==> config.mk <==
export PLATFORM = asap7
export DESIGN_NAME = johnson_decoder
export DESIGN_NICKNAME = d
export VERILOG_FILES = /design/src/rtl/johnson_decoder.sv
export SDC_FILE = /design/constraint.sdc
export NUM_CORES = 1
export LEC_CHECK = 0
export BUFFER_PORTS_ARGS = -buffer_cell BUFx2_ASAP7_75t_R
export CAP_MARGIN = 20
export CELL_PAD_IN_SITES_DETAIL_PLACEMENT = 0
export CELL_PAD_IN_SITES_GLOBAL_PLACEMENT = 1
export CORE_UTILIZATION = 30
export CORNER = BC
export CTS_CLUSTER_SIZE = 28
export DETAILED_ROUTE_END_ITERATION = 8
export GPL_TIMING_DRIVEN = 0
export PLACE_DENSITY = 0.62
export SETUP_SLACK_MARGIN = 10.0
export SYNTH_ARGS = -nofsm -noshare
export SYNTH_HDL_FRONTEND = slang
export SYNTH_SLANG_ARGS = --single-unit
==> constraint.sdc <==
# times in ps, capacitances in fF
create_clock -name clk -period 410 [get_ports clk]
set_input_delay 20.5 -clock clk [delete_from_list [all_inputs] [get_ports clk]]
set_output_delay 20.5 -clock clk [all_outputs]
set_load 1 [all_outputs]
==> src/rtl/johnson_decoder.sv <==
// johnson_decoder
//   Samples a WIDTH-bit Johnson code on each strobe, decodes it to a binary
//   phase index, checks legality and single-step advance, and tracks lock.
//
// Parameters
//   WIDTH     Johnson code width (sequence length N = 2*WIDTH, WIDTH >= 2)
//   LOCK_CNT  consecutive correct successor steps needed to lock (1..15)
//   IW        index width, $clog2(2*WIDTH)
//
// Ports
//   clk          clock, rising edge
//   rst          asynchronous reset, active low
//   en           sample strobe
//   code         Johnson code under test
//   index        phase of the last legal sample
//   valid        pulse: legal code decoded on the previous sampling edge
//   locked       sequence lock status
//   err_illegal  pulse: sampled code is not a Johnson state
//   err_seq      pulse: legal but wrong successor while locked
//   err_count    saturating count of error pulses
//
// Build option
//   JOHNSON_DEC_STALL_EN  when defined, a repeated index is accepted silently
//                         (tolerates a pausing source counter); otherwise it
//                         is treated as a wrong successor.

module johnson_decoder #(
  parameter int WIDTH    = 4,
  parameter int LOCK_CNT = 3,
  localparam int N       = 2 * WIDTH,
  localparam int IW      = $clog2(2 * WIDTH)
) (
  input  logic             clk,
  input  logic             rst,
  input  logic             en,
  input  logic [WIDTH-1:0] code,
  output logic [IW-1:0]    index,
  output logic             valid,
  output logic             locked,
  output logic             err_illegal,
  output logic             err_seq,
  output logic [7:0]       err_count
);

  localparam int RW = (LOCK_CNT < 2) ? 1 : $clog2(LOCK_CNT + 1);

  localparam logic [0:0] HUNT   = 1'b0;
  localparam logic [0:0] LOCKED = 1'b1;

  logic [0:0]    state;
  logic [IW-1:0] prev_idx;
  logic [RW-1:0] run;
  logic          first;

  logic          legal;
  logic [IW-1:0] idx;
  logic [IW-1:0] nxt_idx;
  logic          is_succ;
  int            nbound;
  int            pop;

  // A Johnson state has at most one 0/1 boundary between adjacent bits;
  // that gives exactly 2*WIDTH legal codes.
  always_comb begin
    nbound = 0;
    pop    = 0;
    for (int i = 0; i < WIDTH - 1; i++)
      if (code[i] != code[i+1]) nbound = nbound + 1;
    for (int i = 0; i < WIDTH; i++)
      if (code[i]) pop = pop + 1;
    legal = (nbound <= 1);
    // Filling phase (msb=0) counts ones; draining phase counts down from N.
    idx   = code[WIDTH-1] ? IW'(N - pop) : IW'(pop);
  end

  assign nxt_idx = (prev_idx == IW'(N - 1)) ? '0 : prev_idx + 1'b1;
  assign is_succ = (idx == nxt_idx);
  assign locked  = (state == LOCKED);

  always_ff @(posedge clk or negedge rst) begin
    if (!rst) begin
      state       <= HUNT;
      prev_idx    <= '0;
      run         <= '0;
      first       <= 1'b1;
      index       <= '0;
      valid       <= 1'b0;
      err_illegal <= 1'b0;
      err_seq     <= 1'b0;
      err_count   <= '0;
    end else begin
      valid       <= 1'b0;
      err_illegal <= 1'b0;
      err_seq     <= 1'b0;
      if (en) begin
        if (!legal) begin
          // index/prev_idx hold so recovery is judged against the last good phase
          err_illegal <= 1'b1;
          run         <= '0;
          state       <= HUNT;
          if (err_count != 8'hff) err_count <= err_count + 8'd1;
        end else begin
          valid    <= 1'b1;
          index    <= idx;
          prev_idx <= idx;
          first    <= 1'b0;
          if (first) begin
            // reference point only: no step is judged
          end else if (is_succ) begin
            if (state == HUNT) begin
              run <= run + 1'b1;
              if (run == RW'(LOCK_CNT - 1)) state <= LOCKED;
            end
          end
`ifdef JOHNSON_DEC_STALL_EN
          else if (idx == prev_idx) begin
            // paused source: keep state and run as they are
          end
`endif
          else begin
            if (state == LOCKED) begin
              err_seq <= 1'b1;
              if (err_count != 8'hff) err_count <= err_count + 8'd1;
            end
            state <= HUNT;
            run   <= '0;
          end
        end
      end
    end
  end

endmodule

==> qor.yml, run 1 <==
layout:
  final_util: 0.380
  antenna_cells: 0
  final_cell_mix: "BUFx2, INVx1, DFFASRHQNx1, TIEHIx1, XNOR2x1"
  final_common_cell: "BUFx2"
  nFillCells: 297
  syn_to_final_growth_pct: 23.1
  drive_above_1_share: 0.317
  num-nets-final: 172
detailed_routing:
  drt-wirelength-per-cell_um: 1.28
  wl_m2_um: 117
  route.antenna.remaining_nets: 0
  finalWirelength_um: 282
  vias: 1114
  drc: 0
  drt_pass1_iterations: 3
  drt_first_iter_violations: 9
  wl_m4_um: 16
  route.m3.wl_um: 138
  viasPerCell: 5.06
power_and_ir_drop:
  p_per_area_nw_per_um2: 11000
  p_leak_nw: 11.0
  ir_worst_vdd_mv: 1.41
grt:
  grt_max_degree: 19
  overflow: 0
  grt_pass1_vias: 1101
  grt_pass1_wl_um: 493
  grt_use_total: 0.0397
place:
  dpl.hpwl_um: 229
  buffer_ports.inserted: 17
  dp_worst_setup_slack_ps: 199
  gp_congestion: 0.512
clock_tree:
  root_buffer: "BUFx2"
  cts-resized-gates: 0
  insertion_delay_ps: 33
  tritoncts: "done"
  cts_hold_buf: 2
  numCtsBuffers: 3
  htreeDepth: 1
  clk_transition_reported_paths_ps: 23
  clockBufferDepth: 2
  cts_sinks: 18
  postCtsSetupBuffers: 0
worst_setup_path:
  crit_slowest_cell: "DFFASRHQNx1"
  rr_worst_depth: 6
  worstPathMaxFanout: 9
  crit_chain: "XNOR2x2 -> XNOR2x2 -> XNOR2x2 -> AO31x2 -> AO21x1 -> XNOR2x1"
  reg2reg_to: "err_count[6]"
  cp-end-kind: "register"
  cp_top_family: "XOR/XNOR gates"
  critPathRequiredTime_ps: 430
  cpPeakStageDelay_ps: 61
  crit_type: "reg -> reg"
  crit_path_frequent_cell: "XNOR2x2"
  crit_arrival_ps: 235
  reg2reg_from: "prev_idx[1]"
  start_kind: "register"
  crit_buf_inv: 0
  rrSetupSlack_ps: 195
min_path:
  hold_depth: 3
  hp-start: "code[1]"
  whs_endpoint: "prev_idx[1]"
  holdCritPathClass: "in -> reg"
timing:
  tightestPinTransition_ps: 60.5
  rsz0062_at_grt: "no"
  max_freq_mhz: 4660
  timing.final.crit_share: 0.524
  fin_setup_tns_ps: 0
  fin_crit_ps: 215
  slew_viol_final: 0
  finalWorstSetupSlack_ps: 195
  setup_viol: 0
  slew_headroom: 0.811
  skew_ps: 2.58
  hold_viol_final: 0
logic_synthesis:
  synth_area_leaders: "DFFASRHQNx1, XNOR2x1, INVx1"
  synth_area_sq_um: 18.0
  syn_avg_cell_area_sq_um: 0.145
  synth_cell_type_count: 29
  ys_ff_latch: 18
  async_flop_share: 1.00
  syn_inst: 124
  ys_warn_count: 1
  synth-main-ff-cell: "DFFASRHQNx1"
  yosys.area.top_type: "DFFASRHQNx1"
  synth_top_area_share: 0.379
  seq_area_frac_synth: 0.379
floorplanning:
  fp.dieH_um: 9.75
  coreArea_sq_um: 58.4
  die_w_um: 9.75
  initial_core_util: 0.309
  ios: 22
  rows: 28
  dieArea_sq_um: 95.1
run_status:
  status: "completed"
flow_run:
  cap_violations: 0
-- sequential cells by signal (all words and copies together), names as in the netlist --
signal	count
err_count	8
err_illegal	1
err_seq	1
first	1
locked	1
prev_idx	3
run	2
valid	1
-- worst max-delay path by stage --
stage,cells after the start,from,endpoint,slack (ps)
2_1_floorplan,6,prev_idx[1],err_count[0],209
3_3_place_gp,6,prev_idx[1],err_count[6],198
3_5_place_dp,6,prev_idx[1],err_count[2],199
4_1_cts,6,prev_idx[1],err_count[6],195
5_1_grt,6,prev_idx[1],err_count[4],189
6_report,6,prev_idx[1],err_count[6],195
-- worst register-to-register path, stage delays in order (launching register included) --
cell         delay (ps)
DFFASRHQNx1          61
XNOR2x2              32
XNOR2x2              21
XNOR2x2              22
AO31x2               28
AO21x1               22
XNOR2x1              16
-- metrics by stage --
step / power, mW / std cells / area (sq um) / hold slack [ps]
floorplan: 0.180 / 141 / 18.8 / -5.29
global placement: 0.206 / 214 / 21.6 / 29.7
detailed placement: 0.207 / 214 / 21.6 / 29.4
CTS: 0.248 / 220 / 22.2 / 1.93
global route: 0.255 / 220 / 22.2 / 1.73
finish: 0.245 / 220 / 22.2 / 2.76
-- final cells by class --
cell class | instances | area (sq um) | area share
buffer | 7 | 0.773 | 0.0348
clock buffer | 4 | 0.394 | 0.0178
inverter | 21 | 0.919 | 0.0414
multi-input combinational | 77 | 9.46 | 0.427
sequential | 18 | 6.82 | 0.308
tap | 56 | 1.63 | 0.0736
tie | 18 | 0.787 | 0.0355
timing repair buffer | 19 | 1.39 | 0.0625
-- cells in the mapped netlist (2+ instances only) --
cell / instances
OA21x2: 2
BUFx3: 3
NOR2x1: 4
AND3x1: 3
DFFASRHQNx1: 18
AO21x1: 10
AOI211x1: 5
OR2x2: 4
INVx1: 21
OR4x1: 4
XNOR2x1: 11
OAI21x1: 4
AND2x2: 5
XNOR2x2: 5
OA211x2: 2
NAND2x1: 6
OR3x1: 3
BUFx6f: 3
-- power breakdown --
part	switching (mW)	leakage, nW	internal [mW]
clock network	0.0203	0.283	0.0209
logic	0.0457	8.61	0.0569
registers	0.0210	2.07	0.0799
total	0.0870	11.0	0.158
-- routing by layer --
layer | GRT usage | vias to the layer above | part of all wire
M7 | 0 | - | 0
M6 | 0 | 0 | 0
M5 | 0.0193 | 0 | 0.032
M4 | 0.00970 | 9 | 0.057
M3 | 0.0793 | 49 | 0.49
M2 | 0.0853 | 609 | 0.41
M1 | - | 447 | -
-- kinds of logic (layout without fill, tap and decap cells) --
family,Yosys count,in the layout,share of synthesized area
AO/OA/AOI/OAI,28,28,0.196
XOR/XNOR,17,17,0.161
adder cells (fa/ha/maj),1,1,0.00728
buffers and inverters,28,51,0.0939
flip-flops,18,18,0.379
other,1,18,0.00243
AND/OR/NAND/NOR,31,31,0.161
Power figures use the tool's default switching activity.
==> run 2, diff against run 1 <==
--- a/config.mk
+++ b/config.mk
@@ -5,6 +5,7 @@
 export SDC_FILE = /design/constraint.sdc
 export NUM_CORES = 1
 export LEC_CHECK = 0
+export ABC_AREA = 1
 export BUFFER_PORTS_ARGS = -buffer_cell BUFx2_ASAP7_75t_R
 export CAP_MARGIN = 20
 export CELL_PAD_IN_SITES_DETAIL_PLACEMENT = 0
==> constraint.sdc (replaced) <==
# times in ps, capacitances in fF
create_clock -name clk -period 220 [get_ports clk]
set_input_delay 11 -clock clk [delete_from_list [all_inputs] [get_ports clk]]
set_output_delay 11 -clock clk [all_outputs]
set_load 1 [all_outputs]
==> run 2 against run 1 <==
Effect of this change:
- sequential share of layout area fell by 3.0 points
- clock skew barely moved
- final cell count rose by 16%
- global-route usage rose by 0.35 points
- clock power rose by 36%
- power rose by 110%
- largest power group unchanged
- synthesized cell count rose by 19%
- wire length rose by 17%
- sequential cell count did not move
- worst setup slack got worse by 180 ps
- cell area rose by 11%
==> qor.yml, run 2 <==
run_status:
  status: "completed"
detailed_routing:
  wl_m2_um: 136
  route.antenna.remaining_nets: 0
  drt_pass1_iterations: 2
  viasPerCell: 5.13
  vias: 1307
  drc: 0
  finalWirelength_um: 331
  drt_first_iter_violations: 15
  drt-wirelength-per-cell_um: 1.30
  route.m3.wl_um: 165
  wl_m4_um: 12
power_and_ir_drop:
  netSwitchingFraction: 0.437
  p_comb_frac: 0.568
  switchingPower_mw: 0.228
  p_total_mw: 0.522
  clkPwrFrac: 0.108
  p_leak_nw: 12.2
  internal_power_mw: 0.294
  ir_worst_vdd_mv: 4.16
  seq_power_share: 0.325
  p_per_area_nw_per_um2: 21300
logic_synthesis:
  synth-main-ff-cell: "DFFASRHQNx1"
  ys_ff_latch: 18
  synth_common_cells: "INVx1, NOR2x1, DFFASRHQNx1"
  ys_warn_count: 1
  seq_area_frac_synth: 0.350
  synth_cell_type_count: 22
  synth_top_area_share: 0.350
  syn_avg_cell_area_sq_um: 0.133
  synth_area_sq_um: 19.5
  synthMostInstantiatedCell: "INVx1"
  yosys.area.top_type: "DFFASRHQNx1"
  async_flop_share: 1.00
  synth_area_leaders: "DFFASRHQNx1, NOR2x1, AOI21x1"
  syn_inst: 147
floorplanning:
  ios: 22
  fp.dieH_um: 10.1
  coreArea_sq_um: 62.6
  initial_core_util: 0.312
  die_w_um: 10.1
  dieArea_sq_um: 101
  rows: 29
min_path:
  hold_depth: 3
  whs_endpoint: "prev_idx[2]"
  holdCritPathClass: "in -> reg"
  hp-start: "code[3]"
timing:
  max_freq_mhz: 4940
  finalWorstSetupSlack_ps: 17.7
  timing.final.crit_share: 0.919
  slew_headroom: 0.820
  rsz0062_at_grt: "no"
  fin_setup_tns_ps: 0
  skew_ps: 2.58
  whs_ps: 4.42
  slew_viol_final: 0
  tightestPinTransition_ps: 57.6
  fin_crit_ps: 202
  hold_viol_final: 0
  setup_viol: 0
place:
  dp_worst_setup_slack_ps: -1.71
  dp_cells: 241
  dpl.hpwl_um: 266
  buffer_ports.inserted: 19
  gp_congestion: 0.514
  placed_area_sq_um: 23.3
flow_run:
  cap_violations: 0
worst_setup_path:
  cp-end-kind: "register"
  crit_arrival_ps: 222
  crit_type: "reg -> reg"
  start_kind: "register"
  reg2reg_to: "err_count[7]"
  reg2reg_from: "prev_idx[0]"
  rr_worst_depth: 9
  rrSetupSlack_ps: 18
  critPathRequiredTime_ps: 240
  worstPathMaxFanout: 6
layout:
  syn_to_final_growth_pct: 26.0
  stdcell_count: 255
  largest_reg_flops: 8
  drive_above_1_share: 0.315
  final_common_cell: "BUFx2"
  final_util: 0.392
  num-nets-final: 206
  regMostFlops: "err_count"
  antenna_cells: 0
  final_cell_mix: "BUFx2, NOR2x1, INVx1"
  fin_area_sq_um: 24.6
  reg_top3: "err_count: 8 flops, prev_idx: 3 flops, run: 2 flops"
grt:
  grt_max_degree: 18
  grt_pass1_wl_um: 560
  grt_pass1_vias: 1266
  grt_use_total: 0.0433
  overflow: 0
clock_tree:
  htreeDepth: 1
  insertion_delay_ps: 33
  numCtsBuffers: 3
  clockBufferDepth: 2
  tritoncts: "done"
  root_buffer: "BUFx2"
  cts_sinks: 18
  clk_transition_reported_paths_ps: 23
run 2: cell types whose count changed after synthesis, sizes merged, moves of 5 or more:
cell    before  now
XNOR2       16    3
NOR2         5   27
AO21        10    3
AOI211       5    0
INV         21   26
NAND2        6   13
OAI21        4   14
AOI21        0   14
XOR2         1    9
run 2: power groups by stage:
stage	Sequential, mW	Clock [mW]	Combinational [mW]
global placement	0.175	0	0.274
CTS	0.170	0.0577	0.290
finish	0.170	0.0561	0.296
detailed placement	0.175	0	0.276
global route	0.172	0.0596	0.311
floorplan	0.173	0	0.223
run 2: repair_timing:
| item | in CTS | in global routing |
|---|---|---|
| setup endpoints to repair | 6 | 7 |
| cloned | 1 | 0 |
| setup buffers | 2 | 1 |
| pin swaps | 3 | 5 |
| resized for setup | 1 | 4 |
| hold endpoints to repair | 20 | 0 |
| hold buffers | 7 | 0 |
run 2: logic make-up after synthesis:
| group | Yosys count | share of synthesized area |
|---|---|---|
| AND/OR/NAND/NOR | 53 | 0.272 |
| AO/OA/AOI/OAI | 33 | 0.191 |
| buffers and inverters | 29 | 0.0778 |
| flip-flops | 18 | 0.350 |
| XOR/XNOR | 12 | 0.0995 |
| adder cells (fa/ha/maj) | 1 | 0.00673 |
| other | 1 | 0.00224 |
run 2: critical path, cell delays in order, from the launching register on:
cell	delay [ps]
DFFASRHQNx1	41
BUFx3	20
XOR2x2	26
INVx2	10
OAI21x1	10
NAND2x1	16
OAI21x1	19
NAND2x2	22
NAND2x1	10
OAI21x1	10
run 2: area by class of cell:
class	instances	area, sq um
Sequential cell	18	6.82
Clock buffer	3	0.219
Fill cell	339	38.0
Inverter	26	1.18
Buffer	3	0.379
Tie cell	18	0.787
Multi-Input combinational cell	100	11.3
Timing Repair Buffer	29	2.16
Tap cell	58	1.69
run 2: layer usage:
layer,up-vias,GRT usage,share of wire
M6,0,0,0
M7,-,0,0
M3,29,0.0839,0.50
M4,16,0.0101,0.036
M5,0,0.0220,0.051
M1,535,-,-
M2,727,0.0955,0.41
run 2: worst max-delay path by stage:
stage                         endpoint  slack (ps)  cells after the start    startpoint
final                     err_count[7]          18                      9   prev_idx[0]
after floorplan           err_count[0]          12                      9  err_count[0]
after CTS                 err_count[4]           9                      9   prev_idx[0]
after global placement    err_count[0]          -1                      9  err_count[0]
after detailed placement  err_count[0]          -2                      9  err_count[0]
after global routing      err_count[7]          11                      9   prev_idx[0]
